[config.mk]
export PLATFORM = asap7
export DESIGN_NAME = dmem_ctrl
export DESIGN_NICKNAME = d
export VERILOG_FILES = /design/src/rtl/dmem_ctrl.sv
export SDC_FILE = /design/constraint.sdc
export NUM_CORES = 1
export LEC_CHECK = 0
export ABC_AREA = 1
export BUFFER_PORTS_ARGS = -buffer_cell BUFx4_ASAP7_75t_R
export CORE_MARGIN = 1.2
export CORE_UTILIZATION = 25
export CORNER = TC
export CTS_BUF_LIST = BUFx4_ASAP7_75t_R BUFx8_ASAP7_75t_R
export CTS_CLUSTER_DIAMETER = 40
export DETAILED_ROUTE_END_ITERATION = 10
export GPL_ROUTABILITY_DRIVEN = 0
export PLACE_DENSITY = 0.55
export SYNTH_ARGS = -nofsm -noshare
export SYNTH_HDL_FRONTEND = slang
export SYNTH_SLANG_ARGS = --single-unit
[constraint.sdc]
# times in ps, capacitances in fF
create_clock -name clk -period 250 [get_ports clk]
set_input_delay 50 -clock clk [delete_from_list [all_inputs] [get_ports clk]]
set_output_delay 50 -clock clk [all_outputs]
set_load 1 [all_outputs]
[src/rtl/dmem_ctrl.sv]
// -----------------------------------------------------------------------------
// dmem_ctrl -- data-memory access controller between a pipeline memory stage
// and a simple request/acknowledge external memory bus.
//
// A load or store from the pipeline is checked for legality (exactly one of
// cpu_rd/cpu_wr, word-aligned address). Legal accesses are latched and
// presented on the bus until bus_ack arrives or the wait budget runs out.
// Illegal accesses never reach the bus and are reported with mem_err.
//
// Ports
//   clk        in   1   clock, rising edge
//   rst        in   1   synchronous active-high reset
//   cpu_rd     in   1   load request
//   cpu_wr     in   1   store request
//   cpu_addr   in  32   byte address
//   cpu_wdata  in  32   store data
//   stall      out  1   freeze pipeline while high
//   mem_out    out 32   last successfully loaded word
//   mem_err    out  1   one-cycle pulse on a failed access
//   bus_req    out  1   external memory request
//   bus_we     out  1   1 = write, 0 = read
//   bus_addr   out 32   word-aligned address
//   bus_wdata  out 32   write data
//   bus_ack    in   1   one-cycle completion, only honoured while bus_req
//   bus_rdata  in  32   read data, valid with bus_ack
//
// Parameter TIMEOUT_CYC (1..255): number of REQ cycles without an ack after
// which the access is abandoned with an error.
// -----------------------------------------------------------------------------
module dmem_ctrl #(
   parameter int TIMEOUT_CYC = 255
) (
   input  logic        clk,
   input  logic        rst,
   input  logic        cpu_rd,
   input  logic        cpu_wr,
   input  logic [31:0] cpu_addr,
   input  logic [31:0] cpu_wdata,
   output logic        stall,
   output logic [31:0] mem_out,
   output logic        mem_err,
   output logic        bus_req,
   output logic        bus_we,
   output logic [31:0] bus_addr,
   output logic [31:0] bus_wdata,
   input  logic        bus_ack,
   input  logic [31:0] bus_rdata
);

   typedef enum logic [1:0] {
      IDLE = 2'd0,
      REQ  = 2'd1,
      DONE = 2'd2,
      ERR  = 2'd3
   } state_t;

   // Wait-counter value seen in the last REQ cycle before giving up.
   localparam logic [7:0] LAST_WAIT = 8'(TIMEOUT_CYC - 1);

   state_t      state_reg, state_next;
   logic [7:0]  wait_cnt_reg, wait_cnt_next;
   logic [31:2] addr_reg;      // low two bits are always zero for accepted requests
   logic [31:0] wdata_reg;
   logic        we_reg;
   logic [31:0] mem_out_reg;

   logic        cpu_req;
   logic        accept;

   assign cpu_req = cpu_rd | cpu_wr;
   assign accept  = (cpu_rd ^ cpu_wr) && (cpu_addr[1:0] == 2'b00);

   // -------------------------------------------------------------------------
   // State and datapath registers
   // -------------------------------------------------------------------------
   always_ff @(posedge clk) begin
      if (rst) begin
         state_reg    <= IDLE;
         wait_cnt_reg <= 8'd0;
         addr_reg     <= '0;
         wdata_reg    <= 32'd0;
         we_reg       <= 1'b0;
         mem_out_reg  <= 32'd0;
      end else begin
         state_reg    <= state_next;
         wait_cnt_reg <= wait_cnt_next;
         // Holding registers only load when a request is actually accepted,
         // so the bus fields stay frozen for the whole REQ state.
         if (state_reg == IDLE && accept) begin
            addr_reg  <= cpu_addr[31:2];
            wdata_reg <= cpu_wdata;
            we_reg    <= cpu_wr;
         end
         // Read data is captured only on an ack seen while the bus is requested.
         if (state_reg == REQ && bus_ack && !we_reg) begin
            mem_out_reg <= bus_rdata;
         end
      end
   end

   // -------------------------------------------------------------------------
   // Next-state and output decode
   // -------------------------------------------------------------------------
   always_comb begin
      state_next    = state_reg;
      wait_cnt_next = wait_cnt_reg;
      stall         = 1'b0;
      mem_err       = 1'b0;
      bus_req       = 1'b0;

      case (state_reg)
         IDLE: begin
            // IDLE is the only way into REQ, so clearing here clears on entry.
            wait_cnt_next = 8'd0;
            stall         = cpu_req;
            if (accept) begin
               state_next = REQ;
            end else if (cpu_req) begin
               state_next = ERR;
            end
         end
         REQ: begin
            stall   = 1'b1;
            bus_req = 1'b1;
            // An ack in the final allowed cycle still completes normally.
            if (bus_ack) begin
               state_next = DONE;
            end else if (wait_cnt_reg == LAST_WAIT) begin
               state_next = ERR;
            end else begin
               wait_cnt_next = wait_cnt_reg + 8'd1;
            end
         end
         DONE: begin
            // cpu_* deliberately ignored: the pipeline advances this cycle.
            state_next = IDLE;
         end
         ERR: begin
            mem_err    = 1'b1;
            state_next = IDLE;
         end
         default: begin
            state_next = IDLE;
         end
      endcase
   end

   assign mem_out   = mem_out_reg;
   assign bus_we    = we_reg;
   assign bus_addr  = {addr_reg, 2'b00};
   assign bus_wdata = wdata_reg;

endmodule

==> results of run 1 <==
## per-stage QoR
step | hold slack [ps] | total power [mW] | instances | setup slack (ps) | setup TNS, ps
2_1_floorplan | 51.31 | 0.7290 | 514 | 21.61 | 0
3_3_place_gp | 52.47 | 0.8425 | 828 | -3.765 | -43.44
3_5_place_dp | 52.77 | 0.8426 | 828 | -3.928 | -100.6
4_1_cts | 0.08334 | 1.122 | 870 | -21.58 | -45.68
5_1_grt | -0.05946 | 1.174 | 921 | -28.75 | -708.7
6_report | 4.478 | 1.131 | 921 | -16.91 | -183.2
## power breakdown
part | leakage (nW) | switching [mW] | total (mW) | internal, mW
Clock | 2.00 | 0.194 | 0.279 | 0.0851
Sequential | 23.3 | 0.0239 | 0.567 | 0.543
Combinational | 75.6 | 0.127 | 0.285 | 0.159
## cells in the mapped netlist, types with 3 or more instances
master                  n
BUFx2_ASAP7_75t_R      11
OR3x1_ASAP7_75t_R       3
BUFx3_ASAP7_75t_R       8
BUFx6f_ASAP7_75t_R      6
OAI21x1_ASAP7_75t_R    98
AO21x1_ASAP7_75t_R      4
NOR2x1_ASAP7_75t_R     17
INVx1_ASAP7_75t_R     110
AOI21x1_ASAP7_75t_R   108
DFFHQNx1_ASAP7_75t_R  105
NAND2x1_ASAP7_75t_R    17
AND2x2_ASAP7_75t_R      4
BUFx12f_ASAP7_75t_R     8
## critical path: stages, from the launching register on
cell	delay, ps
DFFHQNx1_ASAP7_75t_R	63
BUFx3_ASAP7_75t_R	26
BUFx6f_ASAP7_75t_R	17
AO21x1_ASAP7_75t_R	22
BUFx4f_ASAP7_75t_R	19
## area by class of cell
| type | count | area, um^2 | area share, % |
|---|---|---|---|
| Inverter | 113 | 5.030 | 4.952 |
| Multi-Input combinational cell | 260 | 29.07 | 28.62 |
| Clock buffer | 9 | 0.9185 | 0.9043 |
| Tie cell | 2 | 0.08748 | 0.08612 |
| Tap cell | 122 | 3.558 | 3.502 |
| Timing Repair Buffer | 303 | 30.90 | 30.41 |
| Clock inverter | 7 | 1.385 | 1.364 |
| Sequential cell | 105 | 30.63 | 30.16 |
## worst max path at each step
stage | from | endpoint | slack, ps | cells past startpoint
finish | state_reg[1] | stall | -17 | 4
global route | state_reg[1] | stall | -29 | 4
global placement | cpu_wr | bus_wdata[0] | -4 | 8
detailed placement | cpu_wr | bus_wdata[10] | -4 | 8
floorplan | state_reg[1] | mem_out[10] | 22 | 7
CTS | state_reg[1] | stall | -22 | 4
## layout by cell type, fill, tap and decap left out, drive strengths merged
cell     instances
AO21             4
OA21             2
OR3              3
XOR2             1
AND2             4
AOI21          108
OA211            1
TIELO            2
BUF            312
CKINVDC          3
NAND2           18
NAND3            1
AND3             2
DFFHQN         105
NOR2            18
OAI21           98
INV            117
## repair_timing
| item | CTS | global route |
|---|---|---|
| endpoints found under the hold margin | 24 | 40 |
| hold buffers | 22 | 40 |
| setup buffers | 5 | 6 |
| pin swaps | 1 | 2 |
| gates cloned | 0 | 5 |
| endpoints found under the setup margin | 3 | 64 |
| resized for setup | 6 | 14 |
## layer usage
layer  global-route usage [%]  vias to the layer above  share of wire (%)
M7                          0                        -                  0
M6                          0                        0                  0
M5                      2.732                        0                6.3
M4                      3.332                      106                 10
M3                      9.203                      265                 42
M2                      11.83                     2618                 41
M1                          -                     2174                  -
## logic make-up after synthesis
logic type | count (synthesis) | share of synthesized area (%)
compound gates | 213 | 35.63
other cells | 1 | 0.06310
buf+inv | 147 | 13.82
flops | 105 | 44.17
simple gates | 46 | 6.079
xor+xnor | 1 | 0.2314
==> results.md, run 1 <==
* R2r startpoint: state_reg[0]
* Area growth, synth to finish at 46.55%
* Worst Path Max Fanout at 2
* Maximum clock path buffer count at 2
* CP Data Required Time at 200 ps
* Vias in the first global route at 4900
* Share of the clock period used by the worst path at 106.8%
* Count of final setup violators at 45
* Buffers added on ports at between 150 and 200
* Core Region at ~270 um^2
* CTS tree: done
* Post-layout instance area at ~100 um^2
* Fraction of the yosys area taken by sequential cells at between 40% and 50%
* Actual transition at the worst max-transition pin at around 75 ps
* Worst Path Class, Setup: flop to primary output
* Htree depth at 3
* Standard-cell rows at 61
* Wirelength, routed at approximately 1700 um
* Capturing point of the worst reg2reg path: bus_wdata[3]
* Number of cells traversed by the worst register-to-register path at 7
* Average detailed-routed wire length per instance at approximately 1.8 um
* Die X-Extent at roughly 19 um
* Fill cells at around 1300
* Via/cell ratio at ~5.6
* WL M2 at about 690 um
* Kind of launch point of the worst setup path: flop
* Pin count of the biggest net entering global routing at 35
* Clock-pin slew on the worst setup and hold paths at between 30 and 40 ps
* Total inserted antenna cells at 0
* Detailed Route Iter0 Violations at just over 80
* Average footprint of a synthesized cell at roughly 0.14 um^2
* Share of synthesized registers carrying an async set or reset at 0%
* Minimum clock period after layout at 266.9 ps
* Capturing element type of the critical path: primary output
* Classification of the worst-slack hold path: input pin to flop
* Final #Nets at between 800 and 900
* Number of synthesized register bits at 105
* Post-synth design cell area at between 60 and 70 um^2
* Largest cells by area after synthesis: DFFHQNx1_ASAP7_75t_R, AOI21x1_ASAP7_75t_R, OAI21x1_ASAP7_75t_R
* M3 routed WL at between 700 and 800 um
* Synth cell types at 24
* Number of buffers added by the clock tree synthesis step at 9
* Unrepaired setup endpoints after global routing: yes
* End of the worst hold path: addr_reg[26]
* Fin Clk Skew at around 6.4 ps
* Routed wl M4 at roughly 170 um
* Data arrival, critical path at 217 ps
* Max-slew violations at 0
* Clock net sink count at between 100 and 150
* Max Clk Rate at between 3000 and 4000 MHz
* Count of antenna-violating nets left after detailed routing at 0
* Starting Density at 25.39%
* Final count of hold timing violations at 0
* Die Y at ~19 um
* Root Buffer Master: BUFx4_ASAP7_75t_R
* Slew Limit Headroom at approximately three quarters
* Global-route wire length before repair at ~2500 um
* Total iterations of the first detailed-routing run at 3
* Post-DP Area at 91.96 um^2
* Leakage power of the design at between 100 and 150 nW
* FF-to-FF setup slack at -6 ps
* Worst Hold Path Cells at 3
* Total of max-cap violations at 0
* Hold Crit Start: cpu_addr[26]
* Number of standard cells after synthesis at 513
* Full die area at 362.9 um^2
* Worst-skew pair later-pin latency at 70 ps
* Power density normalized to cell area at between 10000 and 15000 mW/mm^2
* Global-route congestion overflow total at 0
* Yosys warning count at 1
* Primary flip-flop cell chosen by synthesis mapping: DFFHQNx1_ASAP7_75t_R
* Share of layout cells above drive strength 1 at a little over two fifths
* Violated checks: setup timing
* Library cell with the largest summed area after synthesis: DFFHQNx1_ASAP7_75t_R
* Fraction of synthesized cell area taken by the top area cell type at between 40% and 50%
* PnR worst setup slack at -16.91 ps
* Remaining routing DRC violations at 0
* I/O pin count at 201
* Outcome: complete, but fails checks
* Tot GR Track Use at approximately 5.4%
* Post-DP HPWL at around 1300 um
* Worst-case vdd ir drop at between 3 and 4 mV
* Total number of vias at between 5000 and 6000
* Util after Layout at 37.20%
Power figures use the tool's default switching activity.
==> run 2, diff against run 1 <==
--- a/config.mk
+++ b/config.mk
@@ -15,6 +15,7 @@
 export DETAILED_ROUTE_END_ITERATION = 10
 export GPL_ROUTABILITY_DRIVEN = 0
 export PLACE_DENSITY = 0.55
+export SKIP_CTS_REPAIR_TIMING = 1
 export SYNTH_ARGS = -nofsm -noshare
 export SYNTH_HDL_FRONTEND = slang
 export SYNTH_SLANG_ARGS = --single-unit
==> constraint.sdc (replaced) <==
# times in ps, capacitances in fF
create_clock -name clk -period 300 [get_ports clk]
set_input_delay 60 -clock clk [delete_from_list [all_inputs] [get_ports clk]]
set_output_delay 60 -clock clk [all_outputs]
set_load 1 [all_outputs]
==> results.md, run 2 (synthesized netlist as in run 1, its figures left out) <==
* End of the worst hold path: addr_reg[7]
* Power density normalized to cell area at between 9000 and 10000 mW/mm^2
* Final count of hold timing violations at 0
* Kind of launch point of the worst setup path: flop
* Number of cells traversed by the worst register-to-register path at 9
* Data arrival, critical path at 228 ps
* Capturing point of the worst reg2reg path: mem_out[29]
* Max Clk Rate at around 3500 MHz
* Pin count of the biggest net entering global routing at 38
* Count of final setup violators at 0
* Clock net sink count at about 110
* Number of buffers added by the clock tree synthesis step at 9
* CTS tree: done
* Hold slack at 8.501 ps
* Count of antenna-violating nets left after detailed routing at 0
* Worst Path Max Fanout at 3
* Buffers added on ports at 198
* Post-DP HPWL at between 1000 and 1500 um
* Global-route congestion overflow total at 0
* Vias in the first global route at 4696
* Slew Limit Headroom at between 70 and 80%
* FF-to-FF setup slack at ~34 ps
* CP Data Required Time at between 200 and 250 ps
* Root Buffer Master: BUFx4_ASAP7_75t_R
* Clock-pin slew on the worst setup and hold paths at roughly 38 ps
* R2r startpoint: state_reg[1]
* Full die area at between 300 and 400 um^2
* Detailed Route Iter0 Violations at between 40 and 50
* Worst Path Class, Setup: flop to primary output
* Leakage power of the design at between 80 and 90 nW
* Sum of internal, switching and leakage power at approximately 920 uW
* Placed cell count at a little over 800
* Maximum clock path buffer count at 2
* Minimum clock period after layout at approximately 290 ps
* Wirelength, routed at roughly 1500 um
* Worst Hold Path Cells at 3
* Outcome: completed
* Total of max-cap violations at 0
* Worst-skew pair later-pin latency at between 70 and 80 ps
* Tot GR Track Use at under 10%
* Share of the clock period used by the worst path at between 90% and 100%
* Worst-case vdd ir drop at about 2.6 mV
* Core Region at approximately 270 um^2
* Capturing element type of the critical path: primary output
* Htree depth at 3
* Total number of vias at between 4000 and 5000
* Area growth, synth to finish at 34.83%
* Classification of the worst-slack hold path: input pin to flop
* Post-route insts no fill at around 840
* Starting Density at between 20% and 30%
* I/O pin count at ~200
* Leading cell type in the layout, fill and taps excluded: BUFx4_ASAP7_75t_R
* Standard-cell rows at 61
* Remaining routing DRC violations at 0
* Total iterations of the first detailed-routing run at 4
* Total inserted antenna cells at 0
* Share of layout cells above drive strength 1 at a little over a third
* Max-slew violations at 0
* Via/cell ratio at approximately 5.7
* Hold Crit Start: cpu_addr[7]
* Final #Nets at just over 800
* Average detailed-routed wire length per instance at roughly 1.8 um
* Die X-Extent at 19.05 um
* PnR worst setup slack at approximately 12 ps
* Fin Clk Skew at ~5.8 ps
* Actual transition at the worst max-transition pin at roughly 85 ps
* Most frequent cells in the layout: BUFx4_ASAP7_75t_R, INVx1_ASAP7_75t_R, AOI21x1_ASAP7_75t_R
* Worst slack, placed at approximately 17 ps
* Global-route wire length before repair at 2448 um
* Die Y at ~19 um
==> run 2: worst max path at each step <==
| stage | cells past startpoint | from | slack, ps | to |
|---|---|---|---|---|
| final | 4 | state_reg[1] | 12 | stall |
| after global routing | 4 | state_reg[1] | -0.09 | stall |
| after CTS | 3 | state_reg[0] | -18 | stall |
| after detailed placement | 8 | cpu_wr | 17 | bus_wdata[0] |
| after global placement | 8 | cpu_wr | 19 | bus_wdata[15] |
| after floorplan | 6 | rst | 67 | addr_reg[2] |
==> run 2: stage by stage <==
step	util, %	area [um^2]	TNS, ps
6_report	34.23	93.46	0
2_1_floorplan	-	69.36	0
4_1_cts	34.06	93.01	-18.06
3_3_place_gp	33.26	90.82	0
3_5_place_dp	33.26	90.82	0
5_1_grt	34.23	93.46	-0.08951
==> run 2: routing by layer <==
layer	global-route usage [%]	up-vias	wire length, um
M5	2.564	0	113
M1	-	2008	-
M6	0	0	0
M3	8.849	266	628
M7	0	-	0
M2	11.26	2374	586
M4	4.017	107	209
==> run 2: worst max-delay path, cell delays in order, from the launching register on <==
cell and delay [ps]:
DFFHQNx1_ASAP7_75t_R 68, INVx2_ASAP7_75t_R 21, NOR2x2_ASAP7_75t_R 14, AO21x1_ASAP7_75t_R 28
BUFx4_ASAP7_75t_R 28
==> run 2: layout make-up <==
type	count	area (um^2)
clock buffers	9	0.9185
clock inverters	7	1.268
fillers	1302	179.6
inverters	113	5.030
multi-input cells	260	29.07
flip-flops and latches	105	30.63
well taps	122	3.558
tie cells	2	0.08748
repair buffers	220	22.89
==> run 2: report_power, final <==
group          internal (mW)  leakage (nW)  switching [mW]
Sequential             0.452          23.3          0.0208
Clock                 0.0730          2.19           0.166
Combinational          0.108          62.9          0.0964
==> run 3, diff against run 2 <==
--- a/config.mk
+++ b/config.mk
@@ -5,7 +5,6 @@
 export SDC_FILE = /design/constraint.sdc
 export NUM_CORES = 1
 export LEC_CHECK = 0
-export ABC_AREA = 1
 export BUFFER_PORTS_ARGS = -buffer_cell BUFx4_ASAP7_75t_R
 export CORE_MARGIN = 1.2
 export CORE_UTILIZATION = 25
@@ -14,7 +13,7 @@
 export CTS_CLUSTER_DIAMETER = 40
 export DETAILED_ROUTE_END_ITERATION = 10
 export GPL_ROUTABILITY_DRIVEN = 0
-export PLACE_DENSITY = 0.55
+export PLACE_DENSITY = 0.56
 export SKIP_CTS_REPAIR_TIMING = 1
 export SYNTH_ARGS = -nofsm -noshare
 export SYNTH_HDL_FRONTEND = slang
==> results.md, run 3 <==
* Worst-skew pair later-pin latency at 68 ps
* Tot GR Track Use at 5.649%
* Fraction of synthesized cell area taken by the top area cell type at roughly 50%
* Buffers added on ports at between 150 and 200
* Slowest cell on the critical path: DFFHQNx1_ASAP7_75t_R
* Count of final setup violators at 0
* Final count of hold timing violations at 0
* Share of synthesized registers carrying an async set or reset at 0%
* Clock net sink count at 105
* Compound-Gate Fraction of Synth Area at roughly 20%
* Area growth, synth to finish at 40.59%
* Fill cells at between 1000 and 1500
* Htree depth at 3
* Vias in the first global route at between 4000 and 5000
* Remaining routing DRC violations at 0
* PnR worst setup slack at 11.10 ps
* Starting Density at ~25%
* Clock-pin slew on the worst setup and hold paths at around 32 ps
* Worst Path Max Fanout at 4
* Final #Nets at between 700 and 800
* Global-route wire length before repair at about 2400 um
* Average detailed-routed wire length per instance at 1.935 um
* Classification of the worst-slack hold path: input pin to flop
* Slew Limit Headroom at approximately 76%
* Most frequent cells after synthesis: INVx1_ASAP7_75t_R, DFFHQNx1_ASAP7_75t_R, OA211x2_ASAP7_75t_R
* Share of layout cells above drive strength 1 at about half
* Count of antenna-violating nets left after detailed routing at 0
* Register cell area after layout at roughly 31 um^2
* Most instantiated library cell after synthesis: INVx1_ASAP7_75t_R
* CP Data Required Time at roughly 240 ps
* Post-synthesis share of cell area spent on xor and xnor gates at 0.2558%
* Wirelength, routed at ~1600 um
* Adder-cell share of the synthesized area at less than 1%
* Primary flip-flop cell chosen by synthesis mapping: DFFHQNx1_ASAP7_75t_R
* Max-slew violations at 0
* Post-DP Area at about 86 um^2
* Synth cell types at 24
* Die Y at 18.24 um
* Core Region at 246.9 um^2
* Maximum clock path buffer count at 2
* Largest family of logic cells by synthesized area: compound AO/OA/AOI/OAI gates
* Actual transition at the worst max-transition pin at about 76 ps
* Most frequent cells in the layout: BUFx4_ASAP7_75t_R, DFFHQNx1_ASAP7_75t_R, INVx1_ASAP7_75t_R
* Cell-by-cell listing of the critical path: BUFx3, INVx3, OR3x1, AND2x2, BUFx6f
* Root Buffer Master: BUFx4_ASAP7_75t_R
* Kind of launch point of the worst setup path: flop
* Simple-gate share of the synthesized area at a little under a fifth
* Worst Path Class, Setup: flop to primary output
* Die X-Extent at ~18 um
* Total number of vias at roughly 4800
* Unrepaired setup endpoints after global routing: yes
* Average footprint of a synthesized cell at 0.1275 um^2
* Total inserted antenna cells at 0
* I/O pin count at 201
* CP delay by family, top: flip-flops
* Number of synthesized register bits at about 110
* CTS tree: done
* Share of the clock period used by the worst path at a little over nine tenths
* Standard-cell rows at 58
* Pin count of the biggest net entering global routing at 47
* Leading cell type in the layout, fill and taps excluded: BUFx4_ASAP7_75t_R
* Fraction of the yosys area taken by sequential cells at 48.83%
* Post-synth design cell area at around 63 um^2
* Post-layout instance area at approximately 90 um^2
* Total of max-cap violations at 0
* Global-route congestion overflow total at 0
* Leakage power of the design at 92.30 nW
* Number of standard cells after synthesis at 492
* Yosys warning count at 1
* Worst path max stage delay at ~60 ps
* Full die area at between 300 and 400 um^2
* Multi-input combinational cell area at around 25 um^2
* Outcome: completed
* Max Clk Rate at roughly 3500 MHz
* Largest cells by area after synthesis: DFFHQNx1_ASAP7_75t_R, OA211x2_ASAP7_75t_R, NAND2x1_ASAP7_75t_R
* Library cell with the largest summed area after synthesis: DFFHQNx1_ASAP7_75t_R
* Worst slack, placed at 16.32 ps
* Power density normalized to cell area at roughly 10000 mW/mm^2
* Worst Path Buf+Inv at 3
* Fin Clk Skew at 5.503 ps
* Via/cell ratio at between 5 and 6
* Total iterations of the first detailed-routing run at 3
* Minimum clock period after layout at 288.9 ps
* Data arrival, critical path at between 200 and 250 ps
* Capturing element type of the critical path: primary output
* Detailed Route Iter0 Violations at between 90 and 100
* Number of buffers added by the clock tree synthesis step at 9
* Worst-case vdd ir drop at about 2.2 mV
* Post-DP HPWL at ~1200 um
[run 3: worst register-to-register path, delay by kind of cell, from the launching register on]
kind            cells  stage delay [ps]
simple gates        4              160
flops               1               69
compound gates      1               38
[run 3: cells by family (layout without fill, tap and decap cells)]
logic type      after synthesis  in the layout
buf+inv                     141            344
flops                       105            105
fa+ha+maj                     1              1
compound gates              110            110
xor+xnor                      1              1
simple gates                133            133
other cells                   1              2
[run 3: routing by layer]
metal	GRT usage (%)	routed length, um
M4	2.839	162
M5	2.867	125
M7	0	0
M3	9.647	648
M2	12.73	633
M6	0	0
[run 3: cell type report]
cell class                 count  share of cell area [%]
tie                            2                 0.09922
clock buffer                  10                   1.158
clock inverter                 6                  0.5953
tap                          116                   3.837
inverter                     106                   5.308
multi-input combinational    245                   28.21
timing repair buffer         222                   26.06
sequential                   105                   34.73
[run 3: where the power goes]
| group | internal, mW | switching, mW | leakage (nW) |
|---|---|---|---|
| Sequential | 0.450 | 0.0170 | 23.3 |
| Combinational | 0.120 | 0.0700 | 67.2 |
| Clock | 0.0705 | 0.148 | 1.81 |
| Total | 0.640 | 0.235 | 92.3 |
[run 3: through the flow]
stage | instances | hold slack (ps) | setup TNS [ps] | utilization [%] | total power, mW
detailed placement | 793 | 72.85 | 0 | 34.93 | 0.6744
floorplan | 493 | 54.71 | 0 | - | 0.5825
CTS | 809 | 0.8262 | -13.96 | 35.55 | 0.8833
global placement | 793 | 72.34 | 0 | 34.93 | 0.6744
finish | 812 | 18.75 | 0 | 35.71 | 0.8750
global route | 812 | 12.03 | -4.303 | 35.71 | 0.9058
[run 3: path summary, 6_finish.rpt]
check,to,cells past startpoint,slack [ps],start
worst min-delay path,wait_cnt_reg[3],3,19,rst
worst min register to register,wait_cnt_reg[4],2,72,wait_cnt_reg[4]
worst max register to register,wait_cnt_reg[2],5,21,wait_cnt_reg[4]
worst max-delay path,stall,5,11,state_reg[0]
